### config.mk
export PLATFORM = asap7
export DESIGN_NAME = mu0_uart_tx
export DESIGN_NICKNAME = d
export VERILOG_FILES = /design/src/rtl/mu0_uart_tx.sv
export SDC_FILE = /design/constraint.sdc
export NUM_CORES = 1
export LEC_CHECK = 0
export ABC_CLOCK_PERIOD_IN_PS = 321
export BUFFER_PORTS_ARGS = -buffer_cell BUFx2_ASAP7_75t_R
export CORE_MARGIN = 1
export CORE_UTILIZATION = 59
export CORNER = TC
export CTS_BUF_LIST = BUFx8_ASAP7_75t_R
export CTS_CLUSTER_DIAMETER = 5
export CTS_CLUSTER_SIZE = 25
export DETAILED_ROUTE_END_ITERATION = 8
export PLACE_DENSITY = 0.91
export SLEW_MARGIN = 15
export SYNTH_ARGS = -nofsm -noshare
export SYNTH_HDL_FRONTEND = slang
export SYNTH_SLANG_ARGS = --single-unit
### constraint.sdc
# times in ps, capacitances in fF
create_clock -name Clk -period 321 [get_ports Clk]
set_input_delay 16.05 -clock Clk [delete_from_list [all_inputs] [get_ports Clk]]
set_output_delay 16.05 -clock Clk [all_outputs]
set_load 2 [all_outputs]
### src/rtl/mu0_uart_tx.sv
// -----------------------------------------------------------------------------
// mu0_uart_tx
//
// Memory-mapped serial transmitter for the MU0 data bus. It snoops the CPU
// write port, queues bytes written to the DATA register in a small FIFO and
// shifts them out LSB first as 8N1 frames on Tx. It also returns a status word
// for the top-level read mux.
//
// Register window (BASE_ADDR must be even):
//   BASE_ADDR+0  DATA    write-only; a write pushes Dout[7:0]
//   BASE_ADDR+1  STATUS  read : {13'b0, overflow, busy, full}
//                        write: any value clears overflow
//
// Parameters:
//   BASE_ADDR   base of the two-word register window
//   BAUD_DIV    clock cycles per serial bit (>= 2)
//   FIFO_DEPTH  FIFO entries (power of two, >= 2)
//
// Ports:
//   Clk      in   system clock, rising edge
//   Reset    in   synchronous, active-low reset
//   Addr     in   [11:0] MU0 address bus
//   Dout     in   [15:0] MU0 write data
//   Wr       in   MU0 write strobe
//   Sel      out  high when Addr selects STATUS (combinational)
//   Rd_data  out  [15:0] status word (combinational)
//   Tx       out  serial line, idle high, registered
//   Busy     out  frame in progress or bytes still queued
//
// Build option:
//   MU0_UART_TX_PARITY_EN  when defined, an even-parity bit is sent between
//                          the last data bit and the stop bit (11-bit frames).
// -----------------------------------------------------------------------------
module mu0_uart_tx #(
  parameter logic [11:0] BASE_ADDR  = 12'hFF0,
  parameter int          BAUD_DIV   = 16,
  parameter int          FIFO_DEPTH = 4
) (
  input  logic        Clk,
  input  logic        Reset,
  input  logic [11:0] Addr,
  input  logic [15:0] Dout,
  input  logic        Wr,
  output logic        Sel,
  output logic [15:0] Rd_data,
  output logic        Tx,
  output logic        Busy
);

  localparam int AW = $clog2(FIFO_DEPTH);
  localparam int BW = $clog2(BAUD_DIV);
  localparam logic [BW-1:0] BAUD_LAST = BW'(BAUD_DIV - 1);

`ifdef MU0_UART_TX_PARITY_EN
  typedef enum logic [2:0] {S_IDLE, S_START, S_DATA, S_PARITY, S_STOP} state_t;
`else
  typedef enum logic [1:0] {S_IDLE, S_START, S_DATA, S_STOP} state_t;
`endif

  // ---------------------------------------------------------------------------
  // Bus decode
  // ---------------------------------------------------------------------------
  logic w_data_wr;
  logic w_stat_wr;
  logic w_push;
  logic w_pop;
  logic w_full;
  logic w_empty;
  logic w_unused;

  assign w_data_wr = Wr && (Addr == BASE_ADDR);
  assign w_stat_wr = Wr && (Addr == BASE_ADDR + 12'd1);
  assign w_unused  = ^Dout[15:8];

  // ---------------------------------------------------------------------------
  // FIFO: pointers carry one extra wrap bit so full and empty are distinct.
  // ---------------------------------------------------------------------------
  logic [7:0]  r_mem [FIFO_DEPTH];
  logic [AW:0] r_wptr;
  logic [AW:0] r_rptr;
  logic        r_overflow;
  logic [7:0]  w_fifo_rd;

  assign w_empty   = (r_wptr == r_rptr);
  assign w_full    = (r_wptr[AW] != r_rptr[AW]) &&
                     (r_wptr[AW-1:0] == r_rptr[AW-1:0]);
  // full is sampled before any pop on the same edge, so a write into a full
  // FIFO is always dropped even if a slot frees up at that edge.
  assign w_push    = w_data_wr && !w_full;
  assign w_fifo_rd = r_mem[r_rptr[AW-1:0]];

  always_ff @(posedge Clk) begin
    if (!Reset) begin
      r_wptr     <= '0;
      r_rptr     <= '0;
      r_overflow <= 1'b0;
    end else begin
      if (w_push) begin
        r_wptr <= r_wptr + 1'b1;
      end
      if (w_pop) begin
        r_rptr <= r_rptr + 1'b1;
      end
      if (w_data_wr && w_full) begin
        r_overflow <= 1'b1;
      end else if (w_stat_wr) begin
        r_overflow <= 1'b0;
      end
    end
  end

  // Storage has no reset: contents are only meaningful between the pointers.
  always_ff @(posedge Clk) begin
    if (w_push && Reset) begin
      r_mem[r_wptr[AW-1:0]] <= Dout[7:0];
    end
  end

  // ---------------------------------------------------------------------------
  // Transmit FSM
  // ---------------------------------------------------------------------------
  state_t        r_state;
  state_t        w_state_next;
  logic [BW-1:0] r_baud;
  logic [BW-1:0] w_baud_next;
  logic [2:0]    r_bit;
  logic [2:0]    w_bit_next;
  logic [7:0]    r_shift;
  logic [7:0]    w_shift_next;
  logic          r_tx;
  logic          w_tx_next;
  logic          w_baud_end;

  assign w_baud_end = (r_baud == BAUD_LAST);

`ifdef MU0_UART_TX_PARITY_EN
  // Parity is captured when the byte is popped, since the shift register
  // consumes the data bits while they are sent.
  logic r_parity;
  logic w_parity_next;
`endif

  always_ff @(posedge Clk) begin
    if (!Reset) begin
      r_state  <= S_IDLE;
      r_baud   <= '0;
      r_bit    <= '0;
      r_shift  <= '0;
      r_tx     <= 1'b1;
`ifdef MU0_UART_TX_PARITY_EN
      r_parity <= 1'b0;
`endif
    end else begin
      r_state  <= w_state_next;
      r_baud   <= w_baud_next;
      r_bit    <= w_bit_next;
      r_shift  <= w_shift_next;
      r_tx     <= w_tx_next;
`ifdef MU0_UART_TX_PARITY_EN
      r_parity <= w_parity_next;
`endif
    end
  end

  // Tx is registered, so the next-state logic also computes the line level
  // that belongs to the state being entered.
  always_comb begin
    w_state_next  = r_state;
    w_baud_next   = r_baud;
    w_bit_next    = r_bit;
    w_shift_next  = r_shift;
    w_tx_next     = r_tx;
    w_pop         = 1'b0;
`ifdef MU0_UART_TX_PARITY_EN
    w_parity_next = r_parity;
`endif
    case (r_state)
      S_IDLE: begin
        w_tx_next = 1'b1;
        if (!w_empty) begin
          w_pop         = 1'b1;
          w_shift_next  = w_fifo_rd;
          w_baud_next   = '0;
          w_state_next  = S_START;
          w_tx_next     = 1'b0;
`ifdef MU0_UART_TX_PARITY_EN
          w_parity_next = ^w_fifo_rd;
`endif
        end
      end
      S_START: begin
        if (w_baud_end) begin
          w_baud_next  = '0;
          w_bit_next   = '0;
          w_state_next = S_DATA;
          w_tx_next    = r_shift[0];
        end else begin
          w_baud_next  = r_baud + 1'b1;
        end
      end
      S_DATA: begin
        if (w_baud_end) begin
          w_baud_next = '0;
          if (r_bit == 3'd7) begin
`ifdef MU0_UART_TX_PARITY_EN
            w_state_next = S_PARITY;
            w_tx_next    = r_parity;
`else
            w_state_next = S_STOP;
            w_tx_next    = 1'b1;
`endif
          end else begin
            w_bit_next   = r_bit + 1'b1;
            w_shift_next = {1'b0, r_shift[7:1]};
            w_tx_next    = r_shift[1];
          end
        end else begin
          w_baud_next = r_baud + 1'b1;
        end
      end
`ifdef MU0_UART_TX_PARITY_EN
      S_PARITY: begin
        if (w_baud_end) begin
          w_baud_next  = '0;
          w_state_next = S_STOP;
          w_tx_next    = 1'b1;
        end else begin
          w_baud_next  = r_baud + 1'b1;
        end
      end
`endif
      S_STOP: begin
        if (w_baud_end) begin
          w_baud_next = '0;
          if (!w_empty) begin
            // Chain straight into the next start bit: no idle cycle.
            w_pop         = 1'b1;
            w_shift_next  = w_fifo_rd;
            w_state_next  = S_START;
            w_tx_next     = 1'b0;
`ifdef MU0_UART_TX_PARITY_EN
            w_parity_next = ^w_fifo_rd;
`endif
          end else begin
            w_state_next  = S_IDLE;
            w_tx_next     = 1'b1;
          end
        end else begin
          w_baud_next = r_baud + 1'b1;
        end
      end
      default: begin
        w_state_next = S_IDLE;
        w_tx_next    = 1'b1;
      end
    endcase
  end

  // ---------------------------------------------------------------------------
  // Outputs
  // ---------------------------------------------------------------------------
  assign Tx      = r_tx;
  assign Busy    = (r_state != S_IDLE) || !w_empty;
  assign Sel     = (Addr == BASE_ADDR + 12'd1);
  assign Rd_data = {13'b0, r_overflow, Busy, w_full};

endmodule
==> impl_metrics.toml, run 1 <==
[run_status]
status = "finished, final reports clean"

[timing]
grt_setup_unrepaired = "no"
fin_skew_ps = 2.84
slew_headroom_pct = 70.9
drv_slew = 0
min_period_ps = 308
fmax_mhz = 3250
setup_violations = 0
worst_pin_slew_ps = 93.2
timing.final.crit_share_pct = 95.9
tns_ps = 0
hold_violations = 0
fin_ws_ps = 13.3

[placed_design]
gp_congestion = 0.558
hpwl_um = 504
place_area_sq_um = 47.4
pre_cts_ws_ps = 26.4
port-buffer-count = 28

[synth]
ys_ff_latch = 59
synth.cell_area_sq_um = 45.3
yosysTopAreaCell = "DFFHQNx1"
postSynthAreaPerCell_sq_um = 0.129
synth.area.top_cells = "DFFHQNx1, NAND2x1, OA21x2"
syn_inst = 351
yosysUniqueCellTypes = 36
synth_top_area_share_pct = 38.0
seq_area_frac_synth_pct = 38.0
yosysWarnings = 1

[cts]
cts_sinks = 59
ctsHtreeMaxLevel = 3
cts_setup_buffers = 0
cts_tree = "built"
clock_tree.root_cell = "BUFx8"
clock_path_buffers = 2
clkTransAtPathRegs_ps = 15
cts_resized = 0
clk_latency_ps = 52
cts_buffers = 9

[finish]
n_antenna_cell = 0
layout-drive-gt1-share_pct = 41.0
final_cell_mix = "DFFHQNx1, NAND2x1, OA21x2"
final_common_cell = "DFFHQNx1"
multi_input_area_sq_um = 23.1
area.growth.synth_to_final_pct = 10.8
nFillCells = 352
finalNetCount = 419
fin_area_sq_um = 50.2
seqCellArea_sq_um = 17.2

[flow_run]
max-cap-violations = 0

[worst_setup_path]
worstSetupEndpoint = "Rd_data[1]"
startpoint = "r_wptr[1]$_SDFFE_PN0P_"
r2r_cells = 7
worst-path-stages = 5
crit_path_cell_trace = "XNOR2x1 > AND3x1 > AND2x2 > INVx1 > BUFx2"
crit_type = "register to output pin"
cpLargestDelayFamily = "simple AND/OR/NAND/NOR gates"
required_ps = 305
path_buf_inv = 2
cpPeakStageDelay_ps = 73
arrival_ps = 292
end_kind = "output pin"
r2r_slack_ps = 25
start_kind = "register"
r2r_end = "r_mem[1][7]$_DFFE_PP_"
critical-path-slowest-cell = "DFFHQNx1"
r2r_start = "r_wptr[0]$_SDFFE_PN0P_"
crit_fanout = 6

[pwr]
p_leak_nw = 51.0
power.density_nw_per_um2 = 10400
ir_drop_v = 0.00328

[floorplan]
dieArea_sq_um = 116
die_w_um = 10.8
row_count = 32
io-pin-count = 50
die_height_um = 10.8
core_area_sq_um = 75.1
start_util_pct = 60.3

[drt]
dr.pass1.iters = 3
routedWlPerCell_um = 1.55
drc_errors = 0
drtAntennaViolNets = 0
num_vias = 2995
routed_wl_um = 709
drt_iter0_drc = 58
vias_per_cell = 6.55

[worst_hold_path]
hold_path_class = "input port to register"
hold_start = "Reset"

[grt]
grt_max_degree = 31
grt_pass1_vias = 2933
grt-ovfl-total = 0
grt_pass1_wl_um = 1190
grt_usage_pct = 8.05
==> sequential cells by signal, indices dropped and copies added, names as in the netlist, named ones only <==
signal      cells
r_mem          32
r_shift         8
r_baud          4
r_bit           3
r_rptr          3
r_wptr          3
r_state         2
Tx              1
r_overflow      1
==> logic make-up (layout without fill, tap and decap cells) <==
logic type	Yosys count	count (layout)	synth area share [%]
AO/OA/AOI/OAI	89	89	22.2
other	1	13	0.0966
AND/OR/NAND/NOR	121	121	25.1
XOR/XNOR	10	10	3.60
flip-flops	59	59	38.0
buffers and inverters	71	101	11.0
==> layer usage <==
metal	vias to the layer above	wire [um]	GRT usage, %
M1	1227	-	-
M5	0	43	3.99
M7	-	0	0
M2	1595	262	16.2
M3	132	353	16.8
M4	41	49	2.33
M6	0	0	0
==> synthesized netlist by cell type <==
master and number:
OR4x2 1, OR5x1 5, XOR2x2 4, AND3x1 6
XNOR2x2 4, INVx5 1, XNOR2x1 2, OR4x1 4
AOI22x1 1, TIELOx1 1, AO22x1 1, AO31x2 1
NAND3x1 2, AO221x1 1, INVx1 35, NAND3x2 1
AOI221x1 1, AO21x1 3, OAI21x1 6, NOR3x1 2
BUFx2 24, AOI21x1 1, BUFx6f 5, NAND2x1 54
OA21x2 43, AND2x2 14, AND4x1 4, DFFHQNx1 59
OR2x2 2, AO32x1 3, NOR2x1 13, OR3x1 13
BUFx12f 2, AOI211x1 2, BUFx3 4, OA211x2 26
==> worst register-to-register path, stage by stage (launching register included) <==
cell and delay, ps:
DFFHQNx1 70, XNOR2x1 43, NAND3x2 35, INVx5 12, OR5x1 42, BUFx3 34, NAND2x1 24, OA21x2 23
==> power breakdown <==
group | leakage (nW) | total (W) | switching [W] | internal, W
clock network | 2.75 | 0.000194 | 0.0000837 | 0.000111
registers | 12.7 | 0.000241 | 0.00000663 | 0.000234
logic | 35.5 | 0.0000889 | 0.0000415 | 0.0000474
==> metrics by stage <==
| step | hold slack [ps] | cells | util (%) | power, W |
|---|---|---|---|---|
| after floorplan | 25.9 | 363 | - | 0.000323 |
| after global placement | 47.2 | 432 | 63.1 | 0.000333 |
| after detailed placement | 47.2 | 432 | 63.1 | 0.000334 |
| after CTS | 6.07 | 457 | 66.8 | 0.000525 |
| after global routing | 7.03 | 457 | 66.8 | 0.000537 |
| final | 6.40 | 457 | 66.8 | 0.000524 |
==> layout make-up <==
class	instances	area share, %
multi-input cells	220	45.9
clock buffers	10	3.48
flip-flops and latches	59	34.3
inverters	36	3.25
clock inverters	6	0.755
repair buffers	49	7.46
well taps	64	3.72
tie cells	13	1.13
==> worst min-delay path by stage <==
| stage | to | slack [ps] | cells after the start |
|---|---|---|---|
| 5_1_grt | r_overflow$_SDFFE_PN0P_ | 7 | 4 |
| 3_3_place_gp | r_overflow$_SDFFE_PN0P_ | 47 | 3 |
| 3_5_place_dp | r_overflow$_SDFFE_PN0P_ | 47 | 3 |
| 2_1_floorplan | r_overflow$_SDFFE_PN0P_ | 26 | 2 |
| 6_report | r_state[0]$_SDFFE_PN0P_ | 6 | 3 |
| 4_1_cts | r_state[0]$_SDFFE_PN0P_ | 6 | 3 |
==> what timing repair did <==
item                                   in CTS  in global routing
endpoints found under the hold margin      33                  0
hold buffers                                9                  0
setup endpoints to repair                   0                  0
Power figures use the tool's default switching activity.
==> run 2: changes to the inputs <==
--- a/config.mk
+++ b/config.mk
@@ -7,6 +7,7 @@
 export LEC_CHECK = 0
 export ABC_CLOCK_PERIOD_IN_PS = 321
 export BUFFER_PORTS_ARGS = -buffer_cell BUFx2_ASAP7_75t_R
+export CAP_MARGIN = 20
 export CORE_MARGIN = 1
 export CORE_UTILIZATION = 59
 export CORNER = TC
==> constraint.sdc (replaced) <==
# times in ps, capacitances in fF
create_clock -name Clk -period 321 [get_ports Clk]
set_input_delay 16.05 -clock Clk [delete_from_list [all_inputs] [get_ports Clk]]
set_output_delay 16.05 -clock Clk [all_outputs]
set_load 10 [all_outputs]
==> impl_metrics.toml, run 2 (same netlist as run 1, synthesis figures left out) <==
[grt]
grt_max_degree = 31
grt_usage_pct = 8.06
grt_pass1_wl_um = 1190
grt-ovfl-total = 0
grt_pass1_vias = 2937

[cts]
clock_path_buffers = 2
clock_tree.root_cell = "BUFx8"
cts_buffers = 9
cts_sinks = 59
ctsHtreeMaxLevel = 3
clkTransAtPathRegs_ps = 14
cts_resized = 0
cts_tree = "built"
clk_latency_ps = 52

[worst_setup_path]
worstSetupEndpoint = "Rd_data[1]"
arrival_ps = 299
end_kind = "output pin"
start_kind = "register"
r2r_cells = 7
r2r_start = "r_rptr[0]$_SDFFE_PN0P_"
required_ps = 305
crit_fanout = 6
crit_type = "register to output pin"
r2r_slack_ps = 26
startpoint = "r_rptr[0]$_SDFFE_PN0P_"
r2r_end = "r_mem[1][7]$_DFFE_PP_"

[timing]
timing.final.crit_share_pct = 98.3
hold_violations = 0
min_period_ps = 316
grt_setup_unrepaired = "yes"
fin_skew_ps = 2.88
fin_ws_ps = 5.47
setup_violations = 0
drv_slew = 0
slew_headroom_pct = 70.2
tns_ps = 0
fmax_mhz = 3170
worst_pin_slew_ps = 95.4

[floorplan]
die_w_um = 10.8
io-pin-count = 50
die_height_um = 10.8
dieArea_sq_um = 116
core_area_sq_um = 75.1
row_count = 32
start_util_pct = 60.3

[pwr]
pwr-share-clk_pct = 35.8
p_comb_share_pct = 19.7
total_power_w = 0.000542
seqPwrFrac_pct = 44.5
ir_drop_v = 0.00334
p_leak_nw = 51.4
internal_power_w = 0.000393
power.density_nw_per_um2 = 10800
swShare_pct = 27.6
switchingPower_w = 0.000150

[finish]
layoutNonFillerInstCount = 459
finalNetCount = 421
largest_reg_flops = 32
final_common_cell = "DFFHQNx1"
n_antenna_cell = 0
multi_input_area_sq_um = 23.1
final_cell_mix = "DFFHQNx1, NAND2x1, OA21x2"
final_core_util_pct = 67.1
nFillCells = 350
area.growth.synth_to_final_pct = 11.2
layout-drive-gt1-share_pct = 41.3
seqCellArea_sq_um = 17.2

[placed_design]
gp_congestion = 0.558
pre_cts_ws_ps = 26.4
port-buffer-count = 28
hpwl_um = 504
placedCellCount = 432

[drt]
vias_per_cell = 6.51
drt_iter0_drc = 70
dr.pass1.iters = 3
num_vias = 2986
drtAntennaViolNets = 0
drc_errors = 0
routedWlPerCell_um = 1.55
routed_wl_um = 711

[worst_hold_path]
hold_path_class = "input port to register"

[flow_run]
max-cap-violations = 0

[run_status]
status = "finished, final reports clean"
==> run 2: cell count changes in the layout (fill, tap and decap cells not counted), sizes merged <==
cell	previous run	this run
BUF	59	61
==> run 2: layout make-up <==
cell class | count | area share, %
Tap cell | 64 | 3.70
Clock buffer | 10 | 3.47
Tie cell | 13 | 1.13
Clock inverter | 6 | 0.752
Sequential cell | 59 | 34.1
Inverter | 36 | 3.24
Multi-Input combinational cell | 220 | 45.8
Timing Repair Buffer | 51 | 7.78
==> run 2: power by group through the flow <==
stage / Clock, W / Combinational, W / Sequential, W
after floorplan: 0 / 0.0000949 / 0.000246
after global placement: 0 / 0.000104 / 0.000248
after detailed placement: 0 / 0.000105 / 0.000248
after CTS: 0.000195 / 0.000107 / 0.000241
after global routing: 0.000202 / 0.000111 / 0.000241
final: 0.000194 / 0.000107 / 0.000241
==> run 2: worst min path at each step <==
stage | cells after the start | from | slack (ps) | endpoint
2_1_floorplan | 2 | Addr[0] | 26 | r_overflow$_SDFFE_PN0P_
3_3_place_gp | 3 | Addr[0] | 47 | r_overflow$_SDFFE_PN0P_
3_5_place_dp | 3 | Addr[0] | 47 | r_overflow$_SDFFE_PN0P_
4_1_cts | 3 | Reset | 6 | r_state[0]$_SDFFE_PN0P_
5_1_grt | 4 | Addr[0] | 7 | r_overflow$_SDFFE_PN0P_
6_report | 3 | Reset | 5 | r_state[0]$_SDFFE_PN0P_
==> run 2: timing repair <==
action	in CTS	in global routing
hold buffers	9	0
setup endpoints to repair	2	2
setup buffers	1	1
hold endpoints to repair	33	0
pin swaps	0	0
cloned	0	0
==> run 2: through the flow <==
step / area, sq um / hold slack (ps)
after floorplan: 45.8 / 25.9
after global placement: 47.4 / 47.2
after detailed placement: 47.4 / 47.2
after CTS: 50.3 / 6.07
after global routing: 50.4 / 7.03
final: 50.4 / 5.48
==> run 2: worst max-delay path, cell delays in order, from the launching register on <==
cell and delay (ps):
DFFHQNx1 69, XNOR2x1 43, AND3x1 38, AND2x2 30
INVx1 21, BUFx2 44
==> run 2: metal layers <==
layer	vias up	routed length [um]	GRT usage, %
M1	1231	-	-
M2	1557	256	16.3
M3	158	356	16.8
M4	40	54	2.33
M5	0	43	3.99
M6	0	0	0
M7	-	0	0
==> run 3: changes to the inputs <==
--- a/config.mk
+++ b/config.mk
@@ -8,7 +8,7 @@
 export ABC_CLOCK_PERIOD_IN_PS = 321
 export BUFFER_PORTS_ARGS = -buffer_cell BUFx2_ASAP7_75t_R
 export CAP_MARGIN = 20
-export CORE_MARGIN = 1
+export CORE_MARGIN = 1.2
 export CORE_UTILIZATION = 59
 export CORNER = TC
 export CTS_BUF_LIST = BUFx8_ASAP7_75t_R
==> constraint.sdc (replaced) <==
# times in ps, capacitances in fF
create_clock -name Clk -period 321 [get_ports Clk]
set_input_delay 0 -clock Clk [delete_from_list [all_inputs] [get_ports Clk]]
set_output_delay 0 -clock Clk [all_outputs]
set_load 10 [all_outputs]
==> impl_metrics.toml, run 3 (same netlist as run 1, synthesis figures left out) <==
[finish]
final_common_cell = "DFFHQNx1"
layout-drive-gt1-share_pct = 42.4
n_antenna_cell = 0
final_cell_mix = "DFFHQNx1, NAND2x1, BUFx2"
largest_reg_flops = 32
seqCellArea_sq_um = 17.2
finalNetCount = 429
nFillCells = 338
area.growth.synth_to_final_pct = 12.3
multi_input_area_sq_um = 23.1

[pwr]
internal_power_w = 0.000394
pwr-share-clk_pct = 35.9
swShare_pct = 27.8
p_comb_share_pct = 20.0
seqPwrFrac_pct = 44.1
ir_drop_v = 0.00378
power.density_nw_per_um2 = 10700
p_leak_nw = 51.6
switchingPower_w = 0.000152

[worst_setup_path]
r2r_cells = 7
r2r_start = "r_wptr[0]$_SDFFE_PN0P_"
path_buf_inv = 2
worst-path-stages = 5
start_kind = "register"
cpLargestDelayFamily = "simple AND/OR/NAND/NOR gates"
crit_path_cell_trace = "XNOR2x1 > AND3x1 > AND2x2 > INVx1 > BUFx2"
r2r_slack_ps = 23
cpPeakStageDelay_ps = 73
critical-path-slowest-cell = "DFFHQNx1"
required_ps = 321
r2r_end = "r_mem[1][4]$_DFFE_PP_"
end_kind = "output pin"
crit_fanout = 6
arrival_ps = 307
worstSetupEndpoint = "Rd_data[1]"
startpoint = "r_wptr[1]$_SDFFE_PN0P_"
crit_type = "register to output pin"

[drt]
num_vias = 3078
drtAntennaViolNets = 0
wl_m3_um = 372
routed_wl_um = 742
drc_errors = 0
routedWlPerCell_um = 1.60
wirelength_m2_um = 276
vias_per_cell = 6.62
drt_iter0_drc = 109
dr.pass1.iters = 4
m4_length_um = 55

[floorplan]
io-pin-count = 50
dieArea_sq_um = 125
row_count = 31
start_util_pct = 62.3
die_w_um = 11.2
die_height_um = 11.2
core_area_sq_um = 72.8

[cts]
cts_sinks = 59
ctsHtreeMaxLevel = 3
clock_tree.root_cell = "BUFx8"
clkTransAtPathRegs_ps = 14
clock_path_buffers = 2
cts_buffers = 9
clk_latency_ps = 52
cts_tree = "built"

[timing]
setup_violations = 0
timing.final.crit_share_pct = 95.8
hold_ws_ps = 7.86
tns_ps = 0
fin_skew_ps = 2.59
fmax_mhz = 3250
hold_violations = 0
drv_slew = 0
slew_headroom_pct = 70.0
worst_pin_slew_ps = 96.0
min_period_ps = 307
grt_setup_unrepaired = "no"

[placed_design]
hpwl_um = 509
port-buffer-count = 28
gp_congestion = 0.530

[run_status]
status = "finished, final reports clean"

[grt]
grt_pass1_vias = 2992
grt-ovfl-total = 0
grt_max_degree = 31
grt_pass1_wl_um = 1230
grt_usage_pct = 7.56

[worst_hold_path]
hold_start = "Reset"
hold_path_class = "input port to register"

[flow_run]
max-cap-violations = 0
==> run 3: cell types whose count changed in the layout (fill, tap and decap cells not counted), sizes merged <==
cell / previous run / this run
BUF: 61 / 69
==> run 3: what timing repair did <==
action,in CTS,in global routing
setup buffers,0,0
hold buffers,19,0
endpoints found under the hold margin,37,0
resized for setup,0,0
==> run 3: final cells by class <==
cell class	instances	area share, %
tie	13	1.12
sequential	59	33.8
clock buffer	10	3.44
inverter	36	3.21
clock inverter	6	0.745
tap	62	3.55
multi-input combinational	220	45.3
timing repair buffer	59	8.80
==> run 3: worst min-delay path by stage <==
stage	endpoint	slack, ps	depth (start not counted)
5_1_grt	r_overflow$_SDFFE_PN0P_	8	5
6_report	r_state[0]$_SDFFE_PN0P_	8	4
4_1_cts	r_overflow$_SDFFE_PN0P_	7	5
3_3_place_gp	r_overflow$_SDFFE_PN0P_	31	3
3_5_place_dp	r_overflow$_SDFFE_PN0P_	32	3
2_1_floorplan	r_overflow$_SDFFE_PN0P_	10	2
==> run 3: power groups by stage <==
stage	Sequential [W]	Combinational (W)	Clock, W
finish	0.000241	0.000109	0.000196
CTS	0.000241	0.000109	0.000197
floorplan	0.000246	0.0000949	0
global placement	0.000247	0.000104	0
detailed placement	0.000248	0.000105	0
global route	0.000241	0.000114	0.000204
==> run 3: layer usage <==
| metal | vias to the layer above | global-route usage (%) | share of wire, % |
|---|---|---|---|
| M1 | 1247 | - | - |
| M2 | 1652 | 15.8 | 37 |
| M3 | 138 | 15.4 | 50 |
| M4 | 41 | 2.33 | 7.4 |
| M5 | 0 | 3.31 | 5.3 |
| M6 | 0 | 0 | 0 |
| M7 | - | 0 | 0 |
==> run 3: per-stage QoR <==
step | instances | util, % | instance area, sq um | power (W) | setup slack, ps
after floorplan | 363 | - | 45.8 | 0.000341 | 34.5
after global placement | 430 | 65.1 | 47.4 | 0.000352 | 29.4
after detailed placement | 430 | 65.1 | 47.4 | 0.000353 | 24.8
after CTS | 465 | 69.9 | 50.9 | 0.000547 | 15.4
after global routing | 465 | 69.9 | 50.9 | 0.000560 | 6.77
final | 465 | 69.9 | 50.9 | 0.000546 | 13.6
==> run 3: worst reg2reg max path, delay by kind of cell, from the launching register on <==
kind,cells,stage delay [ps]
buf+inv,2,47
compound gates,1,24
simple gates,3,103
xor+xnor,1,42
flops,1,71
